`config.mk`:
```
export PLATFORM = ihp-sg13g2
export DESIGN_NAME = or_multi_stim_gen_flat
export DESIGN_NICKNAME = d
export VERILOG_FILES = /design/src/rtl/or_multi_pkg.sv /design/src/rtl/or_multi_stim_gen_if.sv /design/src/rtl/or_multi_pulse_tmr.sv /design/src/rtl/or_multi_stim_gen.sv /design/src/flat_wrapper.sv
export SDC_FILE = /design/constraint.sdc
export NUM_CORES = 1
export LEC_CHECK = 0
export BUFFER_PORTS_ARGS = -buffer_cell sg13g2_buf_4
export CAP_MARGIN = 25
export CORE_MARGIN = 24
export CORE_UTILIZATION = 30
export DETAILED_ROUTE_END_ITERATION = 10
export GPL_TIMING_DRIVEN = 1
export PLACE_DENSITY_LB_ADDON = 0.05
export SLEW_MARGIN = 10
export SYNTH_ARGS = -nofsm -noshare
export SYNTH_HDL_FRONTEND = slang
export SYNTH_SLANG_ARGS = --single-unit
```
`constraint.sdc`:
```
create_clock -name clk -period 1.35 [get_ports clk]
set_input_delay 0.0675 -clock clk [delete_from_list [all_inputs] [get_ports clk]]
set_output_delay 0.0675 -clock clk [all_outputs]
set_load 0.02 [all_outputs]
```
`src/rtl/or_multi_pkg.sv`:
```
// Shared types and helpers for the or/and/intersect stimulus generator.
// Holds the FSM state encoding, default widths and the delay clamp used at start.
package or_multi_pkg;

    localparam int DLY_W_DEF   = 3;
    localparam int MAX_DLY_DEF = 7;
    localparam int CNT_W_DEF   = 8;

    typedef enum logic [1:0] {
        IDLE,
        ARM,
        RUN,
        DONE
    } state_t;

    // Zero would put the strobe on the a-rise cycle, so it is lifted to one;
    // anything beyond the legal maximum is pinned to the maximum.
    function automatic int unsigned clamp_dly(input int unsigned dly, input int unsigned max_dly);
        if (dly == 0) begin
            return 1;
        end else if (dly > max_dly) begin
            return max_dly;
        end else begin
            return dly;
        end
    endfunction

endpackage

```
`src/rtl/or_multi_stim_gen_if.sv`:
```
// Request/config inputs and stimulus outputs of the generator, bundled as one port.
// master drives requests (test harness), slave is the generator itself.
// Optional macro OR_MULTI_STIM_ERR_INJ_EN adds err_inj_i / err_run_o.
interface or_multi_stim_gen_if
    import or_multi_pkg::*;
#(
    parameter int DLY_W = DLY_W_DEF,
    parameter int CNT_W = CNT_W_DEF
);

    logic             start_i;
    logic [DLY_W-1:0] b_dly_i;
    logic [DLY_W-1:0] c_dly_i;
    logic             e_en_i;
    logic             a_o;
    logic             b_o;
    logic             c_o;
    logic             d_o;
    logic             e_o;
    logic             busy_o;
    logic             done_o;
    logic [CNT_W-1:0] run_cnt_o;
`ifdef OR_MULTI_STIM_ERR_INJ_EN
    logic             err_inj_i;
    logic             err_run_o;

    modport master (
        output start_i, b_dly_i, c_dly_i, e_en_i, err_inj_i,
        input  a_o, b_o, c_o, d_o, e_o, busy_o, done_o, run_cnt_o, err_run_o
    );

    modport slave (
        input  start_i, b_dly_i, c_dly_i, e_en_i, err_inj_i,
        output a_o, b_o, c_o, d_o, e_o, busy_o, done_o, run_cnt_o, err_run_o
    );
`else
    modport master (
        output start_i, b_dly_i, c_dly_i, e_en_i,
        input  a_o, b_o, c_o, d_o, e_o, busy_o, done_o, run_cnt_o
    );

    modport slave (
        input  start_i, b_dly_i, c_dly_i, e_en_i,
        output a_o, b_o, c_o, d_o, e_o, busy_o, done_o, run_cnt_o
    );
`endif

endinterface

```
`src/rtl/or_multi_pulse_tmr.sv`:
```
// Tick counter for one run. Tick 0 is the a-rise cycle; the b/c/d strobes are
// registered against the upcoming tick so they appear exactly on their tick.
// b_seen/d_seen stay set from the strobe cycle until the next load.
module or_multi_pulse_tmr #(
    parameter int MAX_DLY = 7,
    parameter int TICK_W  = 4
) (
    input  logic              clk,
    input  logic              rst_n,
    input  logic              load_i,
    input  logic              run_i,
    input  logic              b_mask_i,
    input  logic [TICK_W-1:0] b_dly_i,
    input  logic [TICK_W-1:0] c_dly_i,
    output logic              b_o,
    output logic              c_o,
    output logic              d_o,
    output logic              b_seen_o,
    output logic              d_seen_o,
    output logic              timeout_o
);

    logic [TICK_W-1:0] tick_q, tick_d;
    logic              b_q, b_d;
    logic              c_q, c_d;
    logic              d_q, d_d;
    logic              b_seen_q, b_seen_d;
    logic              d_seen_q, d_seen_d;

    // Next tick and strobe decode; delays are already clamped to at least one.
    always_comb begin
        tick_d   = tick_q;
        b_d      = 1'b0;
        c_d      = 1'b0;
        d_d      = 1'b0;
        b_seen_d = b_seen_q;
        d_seen_d = d_seen_q;
        if (load_i) begin
            tick_d   = '0;
            b_seen_d = 1'b0;
            d_seen_d = 1'b0;
        end else if (run_i) begin
            tick_d   = tick_q + TICK_W'(1);
            b_d      = !b_mask_i && (tick_d == b_dly_i);
            c_d      = (tick_d == c_dly_i);
            d_d      = (tick_d == (c_dly_i + TICK_W'(1)));
            b_seen_d = b_seen_q | b_d;
            d_seen_d = d_seen_q | d_d;
        end
    end

    // Tick and strobe registers, cleared immediately by reset.
    always_ff @(posedge clk or negedge rst_n) begin
        if (!rst_n) begin
            tick_q   <= '0;
            b_q      <= 1'b0;
            c_q      <= 1'b0;
            d_q      <= 1'b0;
            b_seen_q <= 1'b0;
            d_seen_q <= 1'b0;
        end else begin
            tick_q   <= tick_d;
            b_q      <= b_d;
            c_q      <= c_d;
            d_q      <= d_d;
            b_seen_q <= b_seen_d;
            d_seen_q <= d_seen_d;
        end
    end

    assign b_o       = b_q;
    assign c_o       = c_q;
    assign d_o       = d_q;
    assign b_seen_o  = b_seen_q;
    assign d_seen_o  = d_seen_q;
    assign timeout_o = b_mask_i && (tick_q == TICK_W'(MAX_DLY + 2));

endmodule

```
`src/rtl/or_multi_stim_gen.sv`:
```
// Stimulus generator feeding the or/and/intersect sequence checker.
// Each run: ARM (a low), RUN (a high, b/c/d at programmed ticks), DONE (done pulse).
// Optional macro OR_MULTI_STIM_ERR_INJ_EN: err_inj suppresses b, the run times
// out at tick MAX_DLY+2 and err_run pulses alongside done.
module or_multi_stim_gen
    import or_multi_pkg::*;
#(
    parameter int DLY_W   = DLY_W_DEF,
    parameter int MAX_DLY = MAX_DLY_DEF,
    parameter int CNT_W   = CNT_W_DEF
) (
    input  logic                clk,
    input  logic                rst_n,
    or_multi_stim_gen_if.slave  bus
);

    localparam int TICK_W = $clog2(MAX_DLY + 3);

    state_t            state_q;
    logic [TICK_W-1:0] b_dly_q;
    logic [TICK_W-1:0] c_dly_q;
    logic              e_en_q;
    logic              a_q;
    logic              e_q;
    logic              busy_q;
    logic              done_q;
    logic [CNT_W-1:0]  run_cnt_q;
    logic              b_mask;
    logic              b_seen;
    logic              d_seen;
    logic              timeout;
    logic              run_end;

`ifdef OR_MULTI_STIM_ERR_INJ_EN
    logic              err_inj_q;
    logic              err_run_q;
    assign b_mask         = err_inj_q;
    assign bus.err_run_o  = err_run_q;
`else
    assign b_mask = 1'b0;
`endif

    assign run_end = (state_q == RUN) && ((b_seen && d_seen) || timeout);

    or_multi_pulse_tmr #(
        .MAX_DLY (MAX_DLY),
        .TICK_W  (TICK_W)
    ) u_tmr (
        .clk       (clk),
        .rst_n     (rst_n),
        .load_i    (state_q == ARM),
        .run_i     (state_q == RUN),
        .b_mask_i  (b_mask),
        .b_dly_i   (b_dly_q),
        .c_dly_i   (c_dly_q),
        .b_o       (bus.b_o),
        .c_o       (bus.c_o),
        .d_o       (bus.d_o),
        .b_seen_o  (b_seen),
        .d_seen_o  (d_seen),
        .timeout_o (timeout)
    );

    // Run sequencer with registered a/e/busy/done and the completed-run counter.
    always_ff @(posedge clk or negedge rst_n) begin
        if (!rst_n) begin
            state_q   <= IDLE;
            b_dly_q   <= '0;
            c_dly_q   <= '0;
            e_en_q    <= 1'b0;
            a_q       <= 1'b0;
            e_q       <= 1'b0;
            busy_q    <= 1'b0;
            done_q    <= 1'b0;
            run_cnt_q <= '0;
`ifdef OR_MULTI_STIM_ERR_INJ_EN
            err_inj_q <= 1'b0;
            err_run_q <= 1'b0;
`endif
        end else begin
            e_q    <= 1'b0;
            done_q <= 1'b0;
`ifdef OR_MULTI_STIM_ERR_INJ_EN
            err_run_q <= 1'b0;
`endif
            case (state_q)
                IDLE: begin
                    if (bus.start_i) begin
                        b_dly_q <= TICK_W'(clamp_dly(32'(bus.b_dly_i), 32'(MAX_DLY)));
                        c_dly_q <= TICK_W'(clamp_dly(32'(bus.c_dly_i), 32'(MAX_DLY)));
                        e_en_q  <= bus.e_en_i;
`ifdef OR_MULTI_STIM_ERR_INJ_EN
                        err_inj_q <= bus.err_inj_i;
`endif
                        busy_q  <= 1'b1;
                        state_q <= ARM;
                    end
                end
                ARM: begin
                    a_q     <= 1'b1;
                    e_q     <= e_en_q;
                    state_q <= RUN;
                end
                RUN: begin
                    if (run_end) begin
                        a_q       <= 1'b0;
                        done_q    <= 1'b1;
                        run_cnt_q <= run_cnt_q + CNT_W'(1);
`ifdef OR_MULTI_STIM_ERR_INJ_EN
                        err_run_q <= err_inj_q;
`endif
                        state_q   <= DONE;
                    end
                end
                DONE: begin
                    busy_q  <= 1'b0;
                    state_q <= IDLE;
                end
                default: begin
                    a_q     <= 1'b0;
                    busy_q  <= 1'b0;
                    state_q <= IDLE;
                end
            endcase
        end
    end

    assign bus.a_o       = a_q;
    assign bus.e_o       = e_q;
    assign bus.busy_o    = busy_q;
    assign bus.done_o    = done_q;
    assign bus.run_cnt_o = run_cnt_q;

endmodule
```
`src/flat_wrapper.sv`:
```
// flat-port wrapper written by rule: the top's interface ports become plain ports
module or_multi_stim_gen_flat import or_multi_pkg::*;
#(
    parameter int DLY_W   = DLY_W_DEF,
    parameter int MAX_DLY = MAX_DLY_DEF,
    parameter int CNT_W   = CNT_W_DEF
)
  (clk, rst_n, bus_start_i, bus_b_dly_i, bus_c_dly_i, bus_e_en_i, bus_a_o, bus_b_o, bus_c_o, bus_d_o, bus_e_o, bus_busy_o, bus_done_o, bus_run_cnt_o);
  or_multi_stim_gen_if #(.DLY_W(DLY_W), .CNT_W(CNT_W)) bus_i ();
  input  logic clk;
  input  logic rst_n;
  input wire logic [$bits(bus_i.start_i)-1:0] bus_start_i;
  input wire logic [$bits(bus_i.b_dly_i)-1:0] bus_b_dly_i;
  input wire logic [$bits(bus_i.c_dly_i)-1:0] bus_c_dly_i;
  input wire logic [$bits(bus_i.e_en_i)-1:0] bus_e_en_i;
  output wire logic [$bits(bus_i.a_o)-1:0] bus_a_o;
  output wire logic [$bits(bus_i.b_o)-1:0] bus_b_o;
  output wire logic [$bits(bus_i.c_o)-1:0] bus_c_o;
  output wire logic [$bits(bus_i.d_o)-1:0] bus_d_o;
  output wire logic [$bits(bus_i.e_o)-1:0] bus_e_o;
  output wire logic [$bits(bus_i.busy_o)-1:0] bus_busy_o;
  output wire logic [$bits(bus_i.done_o)-1:0] bus_done_o;
  output wire logic [$bits(bus_i.run_cnt_o)-1:0] bus_run_cnt_o;
  assign bus_i.start_i = bus_start_i;
  assign bus_i.b_dly_i = bus_b_dly_i;
  assign bus_i.c_dly_i = bus_c_dly_i;
  assign bus_i.e_en_i = bus_e_en_i;
  assign bus_a_o = bus_i.a_o;
  assign bus_b_o = bus_i.b_o;
  assign bus_c_o = bus_i.c_o;
  assign bus_d_o = bus_i.d_o;
  assign bus_e_o = bus_i.e_o;
  assign bus_busy_o = bus_i.busy_o;
  assign bus_done_o = bus_i.done_o;
  assign bus_run_cnt_o = bus_i.run_cnt_o;
  or_multi_stim_gen #(.DLY_W(DLY_W), .MAX_DLY(MAX_DLY), .CNT_W(CNT_W)) u_core (.clk(clk), .rst_n(rst_n), .bus(bus_i));
endmodule
```
==> metrics.log <==
[metrics] status: complete, no violations
[metrics] layout cell share with drive strength beyond 1: 20.22%
[metrics] Leak: 345.8 nW
[metrics] Synth Register Bits: 30
[metrics] Required @ worst endpoint: 1460 ps
[metrics] antenna diode count: 0
[metrics] number of nets in the layout: ~190
[metrics] number of buffers inserted during clock tree synthesis: 9
[metrics] GR Util All Layers: under 10%
[metrics] number of gates given a new drive strength after cts: 0
[metrics] total of buffers placed on input and output ports: 24
[metrics] number of warnings issued by yosys: 1
[metrics] clock tree root driver cell: sg13g2_buf_4
[metrics] final total negative setup slack: 0 ps
[metrics] routed length per instance: 25.93 um
[metrics] Chip Height: 141.3 um
[metrics] wire length of the first global-routing pass: 7.567 mm
[metrics] predominant post-synthesis flop cell: sg13g2_dfrbpq_1
[metrics] most frequent cells after synthesis: sg13g2_dfrbpq_1 (30), sg13g2_o21ai_1 (18), sg13g2_nor2_1 (12), sg13g2_nand2_1 (10), sg13g2_inv_1 (8)
[metrics] Post-Route Utilization: between 30% and 40%
[metrics] total detailed-routing wirelength: roughly 4.7 mm
[metrics] switching fraction of total power: 27.05%
[metrics] x dimension of the die: 141.3 um
[metrics] share of the synthesized area in the top cell type: 56.29%
[metrics] Bufs and invs on worst path: 0
[metrics] final setup fails: 0
[metrics] pins over their slew limit: 0
[metrics] power share of the clock group: 15.3%
[metrics] Final Non-Filler Cells: 183
[metrics] Setup Buffers After CTS: 0
[metrics] buffer levels on the longest clock path: 2
[metrics] overall die area: roughly 20000 um^2
[metrics] number of nets with antenna violations after routing: 0
[metrics] maximum number of pins on one net before global-route repair: 9
[metrics] sequential fraction of design power: a little under three fifths
[metrics] critical path launch point type: flip-flop
[metrics] Area Growth Syn to Fin: 18.90%
[metrics] highest cell delay on the worst timing path: 260 ps
[metrics] post-synth net total: 154
[metrics] type of the most critical hold path: primary input to flip-flop
[metrics] worst slack at placement: 217.4 ps
[metrics] clock skew: 5.148 ps
[metrics] switching power total: 0.8357 mW
[metrics] Cells after Synth: 144
[metrics] H-tree lvl count: 3
[metrics] CP Max Fanout: 8
[metrics] highest achievable clock rate: 882.8 MHz
[metrics] effective utilization at floorplan: 30.91%
[metrics] count of final hold-check violations: 0
[metrics] number of antenna violations at the first check in global routing: 0
[metrics] cell-internal power: 2.253 mW
[metrics] worst-skew pair later-pin latency: 220 ps
[metrics] cells along the critical path: nand2b_2, nor3_2, and4_1, nand3_1, xnor2_1
[metrics] area of the core: 8448 um^2
[metrics] Pre-Repair DR Iteration Count: 4
[metrics] number of global-route vias before repair: approximately 1.2k
[metrics] Logic pwr share: 27.6%
[metrics] weighted congestion at the end of routability-driven global placement: 0.4869
[metrics] nature of the critical path endpoint: flip-flop
[metrics] number of remaining DRC errors: 0
[metrics] number of primary I/O pins: 25
[metrics] shortest period the worst path allows: 1133 ps
[metrics] cell at the slowest stage of the critical path: sg13g2_dfrbpq_1
[metrics] detailed-route via count: approximately 1.1k
[metrics] family with the most delay on the worst path: simple AND/OR/NAND/NOR gates
[metrics] worst setup path category: flip-flop to flip-flop
[metrics] actual slew at the worst max-slew pin: approximately 250 ps
[metrics] Overflow after GRT: 0
[metrics] hold-fix buffers at CTS: 0
[metrics] Tap Cells: 0
[metrics] highest ir drop seen on vdd: about 0.0065 V
[metrics] relative slew slack: 90.11%
[metrics] data arrival time of the worst path: 1240 ps
[metrics] violation count after the first detailed-route iteration: 45
[metrics] post-synthesis sequential area ratio: 56.29%
[metrics] Worst Hold Slack: 9.818 ps
[metrics] number of distinct library cells after synthesis: 28
[metrics] largest area contributor in the netlist: sg13g2_dfrbpq_1
[metrics] max-fanout violation count: 0
[metrics] synthesized area per cell: 18.13 um^2
[metrics] ratio of final minimum period to clock period: 83.90%
[metrics] Max Cap Violations: 0
[metrics] cell types occupying the most area after synthesis: sg13g2_dfrbpq_1 (56%), sg13g2_o21ai_1 (6.3%), sg13g2_mux2_1 (4.2%), sg13g2_xnor2_1 (3.9%), sg13g2_nor2_1 (3.3%)
[metrics] worst path setup slack after routing: 217.3 ps
[metrics] drt via density: 5.749
[metrics] Site Rows: 24
[metrics] CTS tree: built
[metrics] library cell with the highest instance count after synthesis: sg13g2_dfrbpq_1
[metrics] clock slew at reported path FFs: 40 ps
[metrics] combined area of all synthesized cells: 2611 um^2
[metrics] power density normalized to cell area: approximately 1000 nW/um^2
[metrics] total half-perimeter wirelength after legalization and detailed placement: 3.704 mm
[metrics] count of clock tree sinks: 30
[metrics] setup repair after global routing missed its margin: false
[metrics] number of placed cells counting well taps: around 170
per-stage QoR:
| stage | power, mW | cell area [um^2] |
|---|---|---|
| floorplan | 2.377 | 2611 |
| global placement | 2.638 | 2963 |
| detailed placement | 2.655 | 2963 |
| CTS | 3.132 | 3104 |
| global route | 3.295 | 3104 |
| finish | 3.089 | 3104 |
worst paths after layout:
kind                                          startpoint  cells after the start                                  end  slack (ps)
max                        u_core.state_q[1]$_DFFE_PN0P_                      5  u_core.bus.run_cnt_o[7]$_DFFE_PN0P_         220
min                                           bus_e_en_i                      3            u_core.e_en_q$_DFFE_PN0P_          10
max reg2reg                u_core.state_q[1]$_DFFE_PN0P_                      5  u_core.bus.run_cnt_o[7]$_DFFE_PN0P_         220
min reg2reg                    u_core.e_en_q$_DFFE_PN0P_                      2             u_core.bus.e_o$_DFF_PN0_         280
max in group asynchronous                          rst_n                      3  u_core.bus.run_cnt_o[4]$_DFFE_PN0P_         900
min in group asynchronous                          rst_n                      1           u_core.bus.a_o$_DFFE_PN0P_          40
layout make-up:
cell class	count	area, um^2
clock buffers	9	130.6
inverters	8	43.55
fillers	558	5343
multi-input cells	101	1034
repair buffers	33	415.5
clock inverters	2	10.89
flip-flops and latches	30	1470
worst reg2reg max path, stage delays in order (launching register included):
cell             delay, ps
sg13g2_dfrbpq_1        260
sg13g2_nand2b_2        140
sg13g2_nor3_2          190
sg13g2_and4_1          230
sg13g2_nand3_1         100
sg13g2_xnor2_1         100
state kept, by name, indices dropped and copies added, names as in the netlist, 2 cells and up:
| signal | cells |
|---|---|
| u_core.bus.run_cnt_o | 8 |
| u_core.b_dly_q | 3 |
| u_core.u_tmr.tick_q | 4 |
| u_core.state_q | 2 |
| u_core.c_dly_q | 3 |
layer usage:
metal	wire, um	GRT usage (%)
Metal4	14	0
Metal3	2198	5.964
Metal2	2534	9.046
Metal5	0	0
power groups by stage:
| stage | combinational, mW | clock, mW | sequential (mW) |
|---|---|---|---|
| 2_1_floorplan | 0.620 | 0 | 1.76 |
| 3_3_place_gp | 0.859 | 0 | 1.78 |
| 3_5_place_dp | 0.873 | 0 | 1.78 |
| 4_1_cts | 0.876 | 0.485 | 1.77 |
| 5_1_grt | 0.967 | 0.529 | 1.80 |
| 6_report | 0.854 | 0.471 | 1.76 |
cell usage in the layout, fill, tap and decap left out:
cell             netlist  routed
sg13g2_buf_4           1      33
sg13g2_dfrbpq_1       30      30
sg13g2_o21ai_1        18      18
sg13g2_nor2_1         12      12
sg13g2_nand2_1        10      10
sg13g2_inv_1           8      10
sg13g2_buf_1           1       8
sg13g2_xnor2_1         7       7
sg13g2_a21oi_1         6       6
sg13g2_nor3_1          6       6
sg13g2_nand3_1         6       6
sg13g2_mux2_1          6       6
sg13g2_nand2b_1        5       5
sg13g2_and2_1          4       4
sg13g2_nor2b_1         4       4
sg13g2_xor2_1          4       4
sg13g2_or2_1           2       2
sg13g2_and4_1          2       2
sg13g2_nor4_1          2       2
sg13g2_nand2b_2        1       1
sg13g2_nand3b_1        1       1
sg13g2_nand2_2         1       1
sg13g2_a221oi_1        1       1
sg13g2_a22oi_1         1       1
sg13g2_nor3_2          1       1
sg13g2_a21o_1          1       1
sg13g2_buf_2           2       1
kinds of logic (layout without fill, tap and decap cells):
family	Yosys count	after routing	share of synthesized area, %
flip-flops	30	30	56.29
XOR/XNOR	11	11	6.115
AO/OA/AOI/OAI	27	27	9.797
multiplexers	6	6	4.170
AND/OR/NAND/NOR	57	57	19.53
buffers and inverters	13	52	4.100
Note: power is estimated with default switching activity, not from simulation.
